### config.mk
export PLATFORM = asap7
export DESIGN_NAME = sample_stream_packer
export DESIGN_NICKNAME = d
export VERILOG_FILES = /design/src/rtl/sample_stream_packer.sv
export SDC_FILE = /design/constraint.sdc
export NUM_CORES = 1
export LEC_CHECK = 0
export ABC_CLOCK_PERIOD_IN_PS = 440
export CORE_AREA = 1 1 22.8 23
export CORNER = TC
export DETAILED_ROUTE_END_ITERATION = 10
export DIE_AREA = 0 0 23.8 24
export DONT_BUFFER_PORTS = 1
export HOLD_SLACK_MARGIN = 5.0
export PLACE_DENSITY = 0.71
export SYNTH_ARGS = -nofsm -noshare
export SYNTH_HDL_FRONTEND = slang
export SYNTH_SLANG_ARGS = --single-unit
### constraint.sdc
# times in ps, capacitances in fF
create_clock -name clk -period 440 [get_ports clk]
set_clock_uncertainty 10 [all_clocks]
set_input_delay 0 -clock clk [delete_from_list [all_inputs] [get_ports clk]]
set_output_delay 0 -clock clk [all_outputs]
set_load 1 [all_outputs]
### src/rtl/sample_stream_packer.sv
// -----------------------------------------------------------------------------
// sample_stream_packer
//
// Packs a stream of capture samples into wide DRAM write words and presents
// them, with an incrementing word address, to a memory interface that
// accepts one word per cycle when write_allowed is high.
//
// Two storage stages:
//   * assembly register: lanes are filled in order, first sample in lane 0
//   * output register:   holds the word being offered (valid bit = write_req)
// A completed word moves to the output register in the same edge if the
// output is free or is being accepted that cycle. Otherwise the assembly
// register stalls, and samples arriving while stalled are dropped and
// flagged in the sticky overflow output.
// After PAGE_WORDS words have been accepted, pageFull rises. From then on
// write_req is held low and samples and flushes are ignored until reset.
//
// Build option:
//   PACKER_RLE_EN  when defined, each lane is 2*SAMPLE_W bits wide and holds
//                  {run count, sample value}. Repeated samples extend the
//                  pending run. A run is committed to a lane on a value
//                  change, when the count saturates at 2^SAMPLE_W-1, or on
//                  flush. When undefined, samples are packed raw, one per
//                  lane.
//
// Ports:
//   clk            system clock (single domain)
//   reset          synchronous, active-high reset
//   we             sample_data valid this cycle
//   sample_data    capture sample, SAMPLE_W bits
//   flush          one-cycle pulse: emit the partial word, zero-padded
//   write_allowed  memory interface accepts write_req this cycle
//   write_req      dram_data / dram_adx valid
//   dram_data      packed word, DATA_W bits
//   dram_adx       word address, ADX_W bits
//   pageFull       PAGE_WORDS words have been accepted
//   overflow       sticky: a sample was dropped
//   words_written  count of accepted words
// -----------------------------------------------------------------------------
module sample_stream_packer #(
  parameter int SAMPLE_W   = 16,
  parameter int DATA_W     = 128,
  parameter int ADX_W      = 27,
  parameter int ADX_STEP   = 8,
  parameter int BASE_ADX   = 0,
  parameter int PAGE_WORDS = 4096
) (
  input  logic                clk,
  input  logic                reset,
  input  logic                we,
  input  logic [SAMPLE_W-1:0] sample_data,
  input  logic                flush,
  input  logic                write_allowed,
  output logic                write_req,
  output logic [DATA_W-1:0]   dram_data,
  output logic [ADX_W-1:0]    dram_adx,
  output logic                pageFull,
  output logic                overflow,
  output logic [ADX_W-1:0]    words_written
);

`ifdef PACKER_RLE_EN
  localparam int LANE_W = 2 * SAMPLE_W;
`else
  localparam int LANE_W = SAMPLE_W;
`endif
  localparam int LANES = DATA_W / LANE_W;
  localparam int CNT_W = $clog2(LANES + 1);

  localparam logic [CNT_W-1:0] LANES_C   = CNT_W'(LANES);
  localparam logic [ADX_W-1:0] STEP_C    = ADX_W'(ADX_STEP);
  localparam logic [ADX_W-1:0] BASE_C    = ADX_W'(BASE_ADX);
  localparam logic [ADX_W-1:0] PAGE_C    = ADX_W'(PAGE_WORDS);

  typedef enum logic [1:0] {
    ST_EMPTY,
    ST_FILLING,
    ST_STALLED
  } state_e;

  state_e             state_q,     state_d;
  logic [CNT_W-1:0]   lane_cnt_q,  lane_cnt_d;
  logic [DATA_W-1:0]  asm_q,       asm_d;
  logic [DATA_W-1:0]  out_q,       out_d;
  logic               out_valid_q, out_valid_d;
  logic [ADX_W-1:0]   adx_q,       adx_d;
  logic [ADX_W-1:0]   words_q,     words_d;
  logic               page_full_q, page_full_d;
  logic               overflow_q,  overflow_d;

`ifdef PACKER_RLE_EN
  localparam logic [SAMPLE_W-1:0] RUN_MAX = {SAMPLE_W{1'b1}};

  logic [SAMPLE_W-1:0] run_val_q, run_val_d;
  logic [SAMPLE_W-1:0] run_cnt_q, run_cnt_d;   // 0 means no run pending
  logic [SAMPLE_W-1:0] rv_c;
  logic [SAMPLE_W-1:0] rc_c;
`endif

  // Working copies of the assembly word while this cycle's sample and
  // flush are applied in order.
  logic [DATA_W-1:0]  word_c;
  logic [CNT_W-1:0]   cnt_c;
  logic               complete_c;

  logic               accept;
  logic               out_free;

  // Once the page is full, the offered word is withdrawn, so it can never
  // be accepted.
  assign accept   = out_valid_q && write_allowed && !page_full_q;
  assign out_free = !out_valid_q || accept;

  // Writes one lane entry at lane index idx.
  function automatic logic [DATA_W-1:0] put_lane(
    input logic [DATA_W-1:0] w,
    input logic [CNT_W-1:0]  idx,
    input logic [LANE_W-1:0] e
  );
    logic [DATA_W-1:0] r;
    r = w;
    for (int i = 0; i < LANES; i++) begin
      if (CNT_W'(i) == idx) begin
        r[i*LANE_W +: LANE_W] = e;
      end
    end
    return r;
  endfunction

  always_ff @(posedge clk) begin
    if (reset) begin
      state_q     <= ST_EMPTY;
      lane_cnt_q  <= '0;
      asm_q       <= '0;
      out_q       <= '0;
      out_valid_q <= 1'b0;
      adx_q       <= BASE_C;
      words_q     <= '0;
      page_full_q <= 1'b0;
      overflow_q  <= 1'b0;
`ifdef PACKER_RLE_EN
      run_val_q   <= '0;
      run_cnt_q   <= '0;
`endif
    end else begin
      state_q     <= state_d;
      lane_cnt_q  <= lane_cnt_d;
      asm_q       <= asm_d;
      out_q       <= out_d;
      out_valid_q <= out_valid_d;
      adx_q       <= adx_d;
      words_q     <= words_d;
      page_full_q <= page_full_d;
      overflow_q  <= overflow_d;
`ifdef PACKER_RLE_EN
      run_val_q   <= run_val_d;
      run_cnt_q   <= run_cnt_d;
`endif
    end
  end

  always_comb begin
    state_d     = state_q;
    lane_cnt_d  = lane_cnt_q;
    asm_d       = asm_q;
    out_d       = out_q;
    out_valid_d = out_valid_q;
    adx_d       = adx_q;
    words_d     = words_q;
    overflow_d  = overflow_q;
    word_c      = asm_q;
    cnt_c       = lane_cnt_q;
    complete_c  = 1'b0;
`ifdef PACKER_RLE_EN
    run_val_d   = run_val_q;
    run_cnt_d   = run_cnt_q;
    rv_c        = run_val_q;
    rc_c        = run_cnt_q;
`endif

    if (accept) begin
      out_valid_d = 1'b0;
      adx_d       = adx_q + STEP_C;
      words_d     = words_q + 1'b1;
    end

    if (state_q == ST_STALLED) begin
      // The assembly word is complete and waiting. New samples have nowhere
      // to go.
      if (we && !page_full_q) begin
        overflow_d = 1'b1;
      end
      if (out_free) begin
        out_d       = asm_q;
        out_valid_d = 1'b1;
        asm_d       = '0;
        lane_cnt_d  = '0;
        state_d     = ST_EMPTY;
      end
    end else begin
`ifdef PACKER_RLE_EN
      if (we && !page_full_q) begin
        if (rc_c == '0) begin
          rv_c = sample_data;
          rc_c = SAMPLE_W'(1);
        end else if (sample_data == rv_c) begin
          if (rc_c + 1'b1 == RUN_MAX) begin
            word_c = put_lane(word_c, cnt_c, {RUN_MAX, rv_c});
            cnt_c  = cnt_c + 1'b1;
            rc_c   = '0;
          end else begin
            rc_c = rc_c + 1'b1;
          end
        end else begin
          word_c = put_lane(word_c, cnt_c, {rc_c, rv_c});
          cnt_c  = cnt_c + 1'b1;
          rv_c   = sample_data;
          rc_c   = SAMPLE_W'(1);
        end
      end
      // Flush commits the pending run before padding. If a value change has
      // just filled the last lane, that run stays pending for the next word.
      if (flush && !page_full_q && rc_c != '0 && cnt_c != LANES_C) begin
        word_c = put_lane(word_c, cnt_c, {rc_c, rv_c});
        cnt_c  = cnt_c + 1'b1;
        rc_c   = '0;
      end
      run_val_d = rv_c;
      run_cnt_d = rc_c;
`else
      if (we && !page_full_q) begin
        word_c = put_lane(word_c, cnt_c, sample_data);
        cnt_c  = cnt_c + 1'b1;
      end
`endif
      // Unused lanes are already zero because the assembly register is
      // cleared whenever a word leaves it.
      if (cnt_c == LANES_C || (flush && !page_full_q && cnt_c != '0)) begin
        complete_c = 1'b1;
      end

      if (complete_c) begin
        if (out_free) begin
          out_d       = word_c;
          out_valid_d = 1'b1;
          asm_d       = '0;
          lane_cnt_d  = '0;
          state_d     = ST_EMPTY;
        end else begin
          // A flushed partial word also counts as full while it waits.
          asm_d      = word_c;
          lane_cnt_d = LANES_C;
          state_d    = ST_STALLED;
        end
      end else begin
        asm_d      = word_c;
        lane_cnt_d = cnt_c;
        state_d    = (cnt_c == '0) ? ST_EMPTY : ST_FILLING;
      end
    end

    page_full_d = page_full_q | (words_d == PAGE_C);
  end

  assign write_req     = out_valid_q && !page_full_q;
  assign dram_data     = out_q;
  assign dram_adx      = adx_q;
  assign pageFull      = page_full_q;
  assign overflow      = overflow_q;
  assign words_written = words_q;

endmodule

---- Word level (Yosys, flattened, before mapping) ----
Cells that the tools add are included.
W data, S select, Z words.
operators by class
  $add $sub $neg .......................... 3
  equality and inequality tests ........... 12
  mux-type cells .......................... 35
  bitwise operators ....................... 1
  reductions and logical operators ........ 16
operators by type and width
  operator                 number
  $mux W128                9
  $mux W16                 8
  $add A27 B1 Y27 const B  1
  $add A27 B4 Y27 const B  1
  $eq A27 B13 Y1 const B   1
  $mux W27                 1
  $mux W4                  6
  $eq A3 B4 Y1 const A     4
  $eq A2 B4 Y1 const A     2
  $logic_not A4 Y1         2
  $mux W2                  4
  $mux W1                  7
  $logic_and A1 B1 Y1      6
  $add A4 B1 Y4 const B    1
  $eq A1 B4 Y1 const A     1
  $eq A4 B4 Y1 const B     1
  $ne A2 B2 Y1 const B     2
  $reduce_bool A4 Y1       1
  $reduce_and A3 Y1        1
  $eq A2 B2 Y1 const B     1
  $logic_not A1 Y1         2
  $logic_or A1 B1 Y1       2
  $reduce_and A2 Y1        1
  $reduce_bool A2 Y1       1
  $or A1 B1 Y1             1
word-level totals
  bits in registers ....................... 319
  input port bits ......................... 21
  output and inout port bits .............. 185
  logic and storage cells ................. 76

---- Logic depth before layout (Yosys ltp) ----
Gate-level depths: netlist (run 1).
  depth in word-level cells ............... 11
  mapped depth ............................ 10
  mapped depth without buffers ............ 7

---- Least setup slack after synthesis (run 1) ----
Ideal clock, no wire load.
  path type ............................... reg-to-reg
  start ................................... register adx_q[3] (netlist: dram_adx[3])
  end ..................................... register adx_q[26] (netlist: dram_adx[26])
  setup time .............................. 20.2 ps
  arrival ................................. 372.1 ps
  required time ........................... 409.8 ps
  setup slack ............................. 37.8 ps
  cell stages (with the launch flop) ...... 8
  buffers on the path ..................... 0
  period minus slack after synthesis ...... 402.2 ps
  cells stage by stage .................... DFFHQNx1 -> OR3x1 -> OR5x1 -> OR5x1 -> OR5x1 -> OR5x1 -> OAI21x1 -> AND3x2
on the way
  longest elaborated chain between the ends .. 1
RTL lines
  item                      RTL line  text
  start: declaration        86        logic [ADX_W-1:0] adx_q, adx_d;
  start signal: assignment  137       adx_q <= BASE_C;
  start signal: assignment  151       adx_q <= adx_d;
  $add A27 B4 Y27           183       adx_d = adx_q + STEP_C;
No other way between the ends.
A chain may end at the register's enable or synchronous reset.

---- Final worst setup path (run 1) ----
  start ................................... register lane_cnt_q[1]
  end ..................................... register out_q[106] (netlist: dram_data[106])
on the way
  longest elaborated chain between the ends .. 10
  elaborated cells between the ends (all ways) .. 18
  those cells by class .................... add/sub: 1; eq/ne: 3; mux: 9; reduce/logical: 5
RTL lines
  item                                                          RTL line  text
  start: declaration                                            82        logic [CNT_W-1:0] lane_cnt_q, lane_cnt_d;
  start signal: assignment                                      147       lane_cnt_q <= lane_cnt_d;
  $add A4 B1 Y4                                                 233       cnt_c = cnt_c + 1'b1;
  $mux W4                                                       231       if (we && !page_full_q) begin
  $mux W4                                                       187       if (state_q == ST_STALLED) begin
  $reduce_bool A4 Y1                                            238       if (cnt_c == LANES_C || (flush && !page_full_q && cnt_c != '0)) begin
  $logic_and A1 B1 Y1                                           238
  $logic_or A1 B1 Y1                                            238
  $mux W1                                                       238
  $mux W1                                                       187
  $ne A2 B2 Y1 (no line) or $reduce_bool A2 Y1 (tied branches)  -
  $reduce_and A3 Y1 (no line)                                   -
  end signal: assignment                                        149       out_q <= out_d;
  end: declaration                                              84        logic [DATA_W-1:0] out_q, out_d;
Several ways; a longest one is shown, not always the timed one. The select of a mux whose other input is x is not followed.

==> run_results.csv, run 1 <==
group,metric,value,unit
routing,drt_pass1_iterations,4,
min_path,hp-start,"reset",
floorplan,core,476,um2
floorplan,die_h,24,um
floorplan,start_util,0.441,
floorplan,rows,81,
timing,setup_viol,0,
routing,vias,13900,
floorplan,io_pins,206,
timing,fin_hold_ws,8.30,ps
cells_and_area,seq_area,92.1,um2
timing,setup_tns,0,ps
power,ir_drop,0.00602,V
cts,cts_sinks,316,
cells_and_area,nets,1628,
cts,clk_latency,89,ps
min_path,hold_depth,7,
job,maxCapViolCount,0,
synth,synth.distinct_cells,30,
synth,synth_area,210,um2
placed_design,routabilityCongestion,0.546,
power,switchingPower,477,uW
timing,maxSlewViolCount,0,
run_status,status,"finished clean",
synth,synth-simple-area-share,0.188,
power,sw_frac_of_total,0.260,
power,intPower,1350,uW
synth,ys_seq_elements,316,
timing,max_freq,2320,MHz
cts,clock_path_buffers,3,
critical_path,cp_slowest_stage_delay,72,ps
critical_path,crit_chain,"INVx2 -> AND5x1 -> XNOR2x2 -> AOI211x1 -> BUFx3 -> OR2x2 -> BUFx10 -> AOI211x1 -> BUFx2",
critical_path,critPathLaunchType,"register",
global_route,grt_pass1_vias,12500,
critical_path,r2r_slack,9,ps
min_path,whs_endpoint,"dram_data[95]",
timing,tightest_slew,189,ps
cts,path_clk_slew,18,ps
min_path,hp-class,"primary input to register",
critical_path,path_buf_inv,4,
critical_path,critPathArrivalTime,503,ps
routing,drc,0,
critical_path,r2r-end,"dram_data[106]",
placed_design,portBuffers,0,
timing,min_period,431,ps
cts,cts_tree,"built",
placed_design,dp_hpwl,2.82,mm
routing,routedWlPerCell,2.56,um
critical_path,crit_type,"register to register",
power,power_density,8050,mW/mm2
critical_path,crit_slowest_cell,"DFFHQNx1",
routing,drt_iter0_drc,470,
global_route,grt_max_degree,142,
synth,synth_fa_ha_area_frac,0,
cells_and_area,drive_above_1_share,0.337,
synth,synthXorXnorAreaFrac,0.0217,
power,power_frac_seq,0.516,
cells_and_area,multi_input_area,99.7,um2
critical_path,worstPathMaxFanout,43,
synth,yosysSeqAreaShare,0.439,
global_route,grt_usage,0.0921,
critical_path,reg2reg_from,"lane_cnt_q[1]",
global_route,grt_pass1_wl,6.89,mm
cts,cts_buffers,18,
timing,slew_headroom,0.409,
power,cellLeakagePower,0.201,uW
timing,hold_viol_final,0,
power,combPwrFrac,0.137,
synth,postSynthCellCount,1540,
cts,htreeDepth,1,
global_route,grt_overflow_total,0,
synth,synth_comb_area_leader,"compound AO/OA/AOI/OAI gates",
synth,ys_warn_count,1,
critical_path,path_common_cell,"AOI211x1",
routing,ant_nets,0,
power,clkPwrFrac,0.347,
cells_and_area,antenna_cells,0,
critical_path,cp-startpoint,"lane_cnt_q[1]",
synth,synth-compound-area-share,0.265,
critical_path,critPathTopFamily,"buffers and inverters",
synth,syn_area_per_cell,0.136,um2
timing,rsz0062_at_grt,"no",
critical_path,required,512,ps
floorplan,die_area,571,um2
timing,layout_worst_path_cycle_share,0.979,
routing,drt-total-wl,4.56,mm
critical_path,rr_worst_depth,9,
critical_path,end_kind,"register",
cts,root_buffer,"BUFx8",
cells_and_area,syn_to_final_growth,8.26,%
placed_design,dp.cells,1600,
routing,vias_per_cell,7.79,
floorplan,fp.dieW,23.8,um
cells_and_area,fill_cells,2179,
cells_and_area,final_cells,1781,
-- cells in the final DEF (no fill, tap or decap), drive strengths merged --
cell type / count
AO221: 1
NOR3: 3
DFFHQN: 316
AND5: 6
NAND2: 146
XNOR2: 28
OA21: 133
OR4: 16
AO32: 5
OR3: 30
INV: 196
OAI21: 9
AND4: 9
TIELO: 3
AND3: 27
AO21: 18
AND2: 22
NOR2: 152
OR5: 9
OA211: 135
OR2: 19
AOI21: 2
AOI211: 130
BUF: 204
-- kinds of logic after synthesis --
logic type	count (synthesis)
buffers and inverters	323
DFF	316
other	1
xor gates and xnor gates	28
AOI/OAI and AO/OA	433
and+or+nand+nor	439
-- layout make-up --
cell class	instances	area share
inverters	191	0.0369
multi-input cells	900	0.439
tie cells	3	0.000577
well taps	162	0.0208
flip-flops and latches	316	0.405
clock buffers	27	0.0306
repair buffers	177	0.0653
clock inverters	5	0.00192
-- layer usage --
metal  wire length (um)  global-route usage
M2                 1830               0.232
M3                 2090               0.172
M6                    0                   0
M4                  531              0.0330
M5                  104              0.0156
M7                    0                   0
-- timing repair --
item	CTS	global route
setup endpoints to repair	0	11
endpoints found under the hold margin	297	35
hold buffers	142	3
setup buffers	0	2
-- cell usage after synthesis (all sizes together) --
| library cell | instances | area [um2] |
|---|---|---|
| OR3 | 30 | 2.62 |
| OA21 | 133 | 13.6 |
| AND3 | 27 | 2.38 |
| NAND2 | 146 | 12.8 |
| AOI211 | 130 | 22.7 |
| OR2 | 19 | 1.66 |
| AO21 | 18 | 1.57 |
| AO32 | 5 | 0.583 |
| AND5 | 6 | 0.700 |
| NOR3 | 3 | 0.481 |
| XNOR2 | 28 | 4.55 |
| NOR2 | 152 | 13.3 |
| BUF | 132 | 9.72 |
| AO221 | 1 | 0.146 |
| OR5 | 9 | 1.05 |
| OR4 | 16 | 1.63 |
| OAI21 | 9 | 1.05 |
| INV | 191 | 8.38 |
| OA211 | 135 | 15.7 |
| AND2 | 22 | 1.98 |
| AOI21 | 2 | 0.233 |
| DFFHQN | 316 | 92.1 |
| TIELO | 1 | 0.0437 |
| AND4 | 9 | 0.919 |
-- worst max path at each step --
stage / end / slack, ps / depth (start not counted)
floorplan: dram_adx[26] / 38 / 7
global placement: dram_adx[26] / 23 / 7
detailed placement: dram_adx[26] / 21 / 7
CTS: dram_data[93] / 10 / 9
global route: dram_data[108] / 2 / 9
finish: dram_data[106] / 9 / 9
-- power by group through the flow --
stage / Sequential [uW] / Combinational, uW / Clock [uW]
finish: 944 / 252 / 635
floorplan: 967 / 205 / 0
detailed placement: 974 / 203 / 0
CTS: 946 / 252 / 642
global route: 945 / 265 / 667
global placement: 974 / 203 / 0
-- state kept, by name (all words and copies together) (netlist names) --
name,flops
asm_q,128
dram_data,128
words_written,27
dram_adx,24
lane_cnt_q,4
state_q,2
out_valid_q,1
overflow,1
pageFull,1
-- per-stage QoR --
step                       util  worst slack [ps]  power, uW  cell area, um2
after floorplan               -              37.8       1170             210
after global placement    0.437              23.0       1180             208
after detailed placement  0.437              20.8       1180             208
after CTS                 0.475              10.4       1840             226
after global routing      0.478              2.38       1880             227
final                     0.478              9.34       1830             227
-- worst min-delay path, cell delays in order --
cell      delay [ps]
BUFx2             13
BUFx2             15
BUFx2             16
BUFx2             16
BUFx2             16
BUFx8             29
AOI211x1          13
Power figures use the tool's default switching activity.
==> run 2, diff against run 1 <==
--- a/config.mk
+++ b/config.mk
@@ -6,13 +6,13 @@
 export NUM_CORES = 1
 export LEC_CHECK = 0
 export ABC_CLOCK_PERIOD_IN_PS = 440
-export CORE_AREA = 1 1 22.8 23
+export CORE_AREA = 1 1 22.1 22.3
 export CORNER = TC
 export DETAILED_ROUTE_END_ITERATION = 10
-export DIE_AREA = 0 0 23.8 24
+export DIE_AREA = 0 0 23.1 23.3
 export DONT_BUFFER_PORTS = 1
 export HOLD_SLACK_MARGIN = 5.0
-export PLACE_DENSITY = 0.71
+export PLACE_DENSITY = 0.75
 export SYNTH_ARGS = -nofsm -noshare
 export SYNTH_HDL_FRONTEND = slang
 export SYNTH_SLANG_ARGS = --single-unit
==> constraint.sdc (replaced) <==
# times in ps, capacitances in fF
create_clock -name clk -period 440 [get_ports clk]
set_clock_uncertainty 10 [all_clocks]
set_input_delay 22 -clock clk [delete_from_list [all_inputs] [get_ports clk]]
set_output_delay 22 -clock clk [all_outputs]
set_load 1 [all_outputs]
==> run 2 against run 1 <==
  * Register-to-register slack better by 3 ps
  * First-iteration DRC count shrank 21%
  * Worst hold slack better by 3.7 ps
  * Non-clock buffer count down 13
  * Sequential share of layout area down 0.19 points
  * Flip-flop and latch count is the same
  * Combinational power barely moved
  * Via count increased by 2.0%
==> run_results.csv, run 2 (same netlist as run 1, synthesis figures left out) <==
group,metric,value,unit
run_status,status,"finished clean",
timing,tightest_slew,184,ps
timing,rsz0062_at_grt,"no",
cells_and_area,final_cell_mix,"DFFHQNx1, INVx1, NOR2x1",
placed_design,dp_hpwl,2.82,mm
routing,vias,14100,
critical_path,critPathLaunchType,"register",
cells_and_area,drive_above_1_share,0.346,
placed_design,routabilityCongestion,0.549,
timing,min_period,428,ps
cells_and_area,antenna_cells,0,
cells_and_area,layout_commonest_cell,"DFFHQNx1",
critical_path,r2r_slack,12,ps
critical_path,path_common_cell,"AOI211x1",
floorplan,die_area,538,um2
power,cellLeakagePower,0.201,uW
timing,hold_viol_final,0,
critical_path,required,521,ps
floorplan,start_util,0.473,
global_route,grt_max_degree,149,
power,total_power,1900,uW
floorplan,die_h,23.3,um
timing,layout_worst_path_cycle_share,0.972,
global_route,grt_pass1_vias,13000,
critical_path,end_kind,"register",
timing,setup_tns,0,ps
routing,drt_pass1_iterations,4,
critical_path,path_buf_inv,4,
global_route,grt_usage,0.102,
critical_path,cp_slowest_stage_delay,69,ps
critical_path,crit_type,"register to register",
placed_design,portBuffers,0,
critical_path,path_depth,9,
routing,routedWlPerCell,2.59,um
critical_path,rr_worst_depth,9,
global_route,grt_pass1_wl,7.11,mm
floorplan,rows,78,
critical_path,worstPathMaxFanout,32,
min_path,hold_depth,7,
routing,vias_per_cell,7.87,
routing,ant_nets,0,
critical_path,r2r-end,"dram_data[108]",
critical_path,crit_chain,"INVx1 -> AND5x1 -> XNOR2x2 -> AOI211x1 -> BUFx3 -> OR2x2 -> BUFx6f -> AOI211x1 -> BUFx2",
cells_and_area,fin_util,0.515,
routing,drc,0,
power,ir_drop,0.00387,V
min_path,hp-class,"primary input to register",
cts,cts_tree,"built",
floorplan,fp.dieW,23.1,um
routing,drt-total-wl,4.65,mm
job,maxCapViolCount,0,
power,power_density,8330,mW/mm2
critical_path,endpoint,"dram_data[108]",
global_route,grt_overflow_total,0,
cts,path_clk_slew,16,ps
cts,htreeDepth,2,
critical_path,critPathArrivalTime,509,ps
cts,cts_sinks,316,
cells_and_area,nets,1636,
timing,max_freq,2340,MHz
cts,clk_latency,102,ps
cts,clock_path_buffers,3,
critical_path,reg2reg_from,"lane_cnt_q[2]",
timing,setup_viol,0,
floorplan,core,444,um2
floorplan,io_pins,206,
timing,maxSlewViolCount,0,
cells_and_area,syn_to_final_growth,8.77,%
cts,root_buffer,"BUFx4",
routing,drt_iter0_drc,369,
critical_path,cp-startpoint,"lane_cnt_q[2]",
timing,slew_headroom,0.424,
critical_path,crit_slowest_cell,"DFFHQNx1",
cts,cts_buffers,39,
critical_path,critPathTopFamily,"buffers and inverters",
[run 2: cell types whose count changed in the layout (fill, tap and decap cells not counted), sizes merged]
cell | previous run | this run
BUF | 204 | 227
INV | 196 | 195
[run 2: per-layer routing]
layer  share of wire  wire length (um)  global-route usage
M3              0.46              2160               0.197
M7                 0                 0                   0
M4              0.12               563              0.0379
M5             0.024               113              0.0183
M2              0.39              1810               0.247
M6                 0                 0                   0
[run 2: timing repair]
item	CTS	global route
hold buffers	131	2
endpoints found under the setup margin	0	65
endpoints found under the hold margin	292	34
setup buffers	0	3
[run 2: area by class of cell]
| class | instances | area, um2 |
|---|---|---|
| multi-input combinational | 900 | 99.7 |
| inverter | 191 | 8.38 |
| tap | 156 | 4.55 |
| fill | 2075 | 215 |
| clock buffer | 63 | 9.37 |
| clock inverter | 4 | 0.321 |
| sequential | 316 | 92.1 |
| timing repair buffer | 164 | 13.8 |
| tie | 3 | 0.131 |
[run 2: worst reg2reg max path: stages (launching register included)]
cell      delay [ps]
DFFHQNx1          69
INVx1             28
AND5x1            58
XNOR2x2           45
AOI211x1          22
BUFx3             30
OR2x2             33
BUFx6f            32
AOI211x1          63
BUFx2             28
[run 2: how the worst min path moves through the flow]
stage,from,endpoint
2_1_floorplan,flush,state_q[0]
6_report,sample_data[7],asm_q[103]
5_1_grt,sample_data[12],asm_q[108]
3_3_place_gp,reset,dram_data[97]
4_1_cts,sample_data[3],asm_q[99]
3_5_place_dp,reset,dram_data[101]
[run 2: stage by stage]
stage          hold WS, ps  worst slack (ps)  std cells  cell area (um2)
2_1_floorplan         27.8              37.8       1542              210
3_3_place_gp          20.1              32.2       1592              208
3_5_place_dp          19.5              27.9       1592              208
4_1_cts               5.33              20.0       1790              227
5_1_grt               5.98              1.19       1797              228
6_report              12.0              12.3       1797              228
[run 2: report_power, final]
part | switching, uW | leakage, uW | internal, uW
sequential | 30.3 | 0.0700 | 917
combinational | 146 | 0.119 | 104
clock | 309 | 0.0127 | 397
total | 485 | 0.201 | 1420
==> run 3, diff against run 2 <==
--- a/config.mk
+++ b/config.mk
@@ -6,13 +6,14 @@
 export NUM_CORES = 1
 export LEC_CHECK = 0
 export ABC_CLOCK_PERIOD_IN_PS = 440
+export BUFFER_PORTS_ARGS = -buffer_cell BUFx2_ASAP7_75t_R
 export CORE_AREA = 1 1 22.1 22.3
 export CORNER = TC
 export DETAILED_ROUTE_END_ITERATION = 10
 export DIE_AREA = 0 0 23.1 23.3
-export DONT_BUFFER_PORTS = 1
 export HOLD_SLACK_MARGIN = 5.0
-export PLACE_DENSITY = 0.75
+export PLACE_DENSITY = 0.79
+export REMOVE_ABC_BUFFERS = 1
 export SYNTH_ARGS = -nofsm -noshare
 export SYNTH_HDL_FRONTEND = slang
 export SYNTH_SLANG_ARGS = --single-unit
==> run 3 against run 2 <==
  * Register-to-register slack worse by 6 ps
  * Critical path depth unchanged
  * Clock power decreased by 6.7%
  * Sequential power about the same
  * Via count grew 1.9%
  * Cell area rose by 3.6%
  * First-iteration DRC count shrank 4.6%
  * Maximum frequency decreased by 1.4%
  * Die area stayed put
  * Flip-flop and latch count did not move
  * Final cell count up 6.7%
  * Critical path type unchanged
==> run_results.csv, run 3 (same netlist as run 1, synthesis figures left out) <==
group,metric,value,unit
run_status,status,"finished clean",
cts,cts_tree,"built",
global_route,grt_usage,0.102,
global_route,m4_usage,0.0281,
global_route,grt_util_m2,0.237,
timing,setup_slack,6.33,ps
timing,slew_headroom,0.561,
timing,rsz0062_at_grt,"no",
cells_and_area,nets,1764,
floorplan,core,444,um2
global_route,grt_max_degree,79,
cts,path_clk_slew,16,ps
critical_path,rr_worst_depth,9,
cts,cts_sinks,316,
cts,clk_latency,99,ps
cells_and_area,antenna_cells,0,
cells_and_area,layout_commonest_cell,"DFFHQNx1",
job,maxCapViolCount,0,
timing,maxSlewViolCount,0,
critical_path,r2r-end,"dram_data[40]",
routing,vias_per_cell,7.51,
power,total_power,1880,uW
timing,setup_tns,0,ps
min_path,hp-start,"flush",
cts,htreeDepth,2,
timing,setup_viol,0,
critical_path,r2r_slack,6,ps
power,cellLeakagePower,0.214,uW
critical_path,worstPathMaxFanout,78,
global_route,grtUsagem3,0.207,
min_path,hp-class,"primary input to register",
floorplan,die_h,23.3,um
placed_design,portBuffers,202,
critical_path,end_kind,"register",
timing,max_freq,2310,MHz
timing,layout_worst_path_cycle_share,0.986,
cells_and_area,syn_to_final_growth,12.7,%
critical_path,critPathArrivalTime,507,ps
floorplan,io_pins,206,
min_path,whs_endpoint,"state_q[0]",
global_route,grt_overflow_total,0,
critical_path,reg2reg_from,"lane_cnt_q[1]",
critical_path,required,513,ps
floorplan,fp.dieW,23.1,um
critical_path,crit_type,"register to register",
power,ir_drop,0.00316,V
floorplan,start_util,0.473,
timing,fin_hold_ws,12.9,ps
global_route,busiest_layer,"M2",
cts,clock_path_buffers,3,
cells_and_area,fin_util,0.534,
timing,hold_viol_final,0,
routing,drc,0,
cells_and_area,final_cell_mix,"DFFHQNx1, BUFx2, INVx1",
routing,drt-total-wl,4.62,mm
routing,drt_iter0_drc,352,
routing,ant_nets,0,
cells_and_area,drive_above_1_share,0.390,
placed_design,dp_hpwl,2.88,mm
cts,cts_buffers,39,
routing,routedWlPerCell,2.41,um
power,power_density,7960,mW/mm2
routing,drt_pass1_iterations,4,
global_route,grt_pass1_vias,13700,
min_path,hold_depth,7,
placed_design,pre_cts_ws,13.5,ps
cts,root_buffer,"BUFx4",
floorplan,die_area,538,um2
timing,tightest_slew,140,ps
critical_path,critPathLaunchType,"register",
global_route,grt_pass1_wl,7.08,mm
timing,min_period,434,ps
floorplan,rows,78,
routing,vias,14400,
placed_design,routabilityCongestion,0.570,
==> run 3: cell types whose count changed in the layout (fill, tap and decap cells not counted), sizes merged <==
cell     change
CKINVDC      +1
INV          -3
BUF        +123
==> run 3: worst max path at each step <==
| stage | cells after the start | slack, ps | from | to |
|---|---|---|---|---|
| 3_5_place_dp | 8 | 13 | dram_adx[4] | dram_adx[22] |
| 3_3_place_gp | 8 | 15 | dram_adx[4] | dram_adx[22] |
| 4_1_cts | 9 | 5 | lane_cnt_q[1] | dram_data[32] |
| 2_1_floorplan | 6 | -391 | lane_cnt_q[1] | asm_q[0] |
| 6_report | 9 | 6 | lane_cnt_q[1] | dram_data[40] |
| 5_1_grt | 8 | 3 | dram_adx[4] | dram_adx[22] |
==> run 3: worst max-delay path, cell delays in order, from the launching register on <==
cell and delay [ps]:
DFFHQNx1 65, INVx1 29, AND5x1 60, XNOR2x2 45, AOI211x1 23, NOR2x1 21, BUFx10 38, OA211x2 64
AOI211x1 16, BUFx2 24
==> run 3: final cells by class <==
cell class / count / area [um2]
Clock buffer: 58 / 8.54
Clock inverter: 2 / 0.394
Fill cell: 2161 / 207
Inverter: 191 / 8.38
Multi-Input combinational cell: 900 / 99.7
Sequential cell: 316 / 92.1
Tap cell: 156 / 4.55
Tie cell: 3 / 0.131
Timing Repair Buffer: 292 / 22.8
==> run 3: repair_timing <==
item / CTS / global route
hold buffers: 57 / 1
setup buffers: 0 / 2
resized for setup: 0 / 1
endpoints found under the hold margin: 270 / 1
setup endpoints to repair: 0 / 12
==> run 3: where the power goes <==
part / switching [uW] / total [uW] / internal [uW]
registers: 30.0 / 947 / 917
logic: 152 / 278 / 126
clock network: 299 / 659 / 360
==> run 3: per-stage QoR <==
stage / cells / instance area (um2)
floorplan: 1410 / 200
global placement: 1798 / 223
detailed placement: 1798 / 223
CTS: 1915 / 236
global route: 1918 / 237
finish: 1918 / 237
==> run 3: layer usage <==
metal,vias to the layer above,wire [um]
M1,5574,-
M2,7901,1780
M3,775,2230
M4,156,453
M5,0,152
M6,0,0
M7,-,0
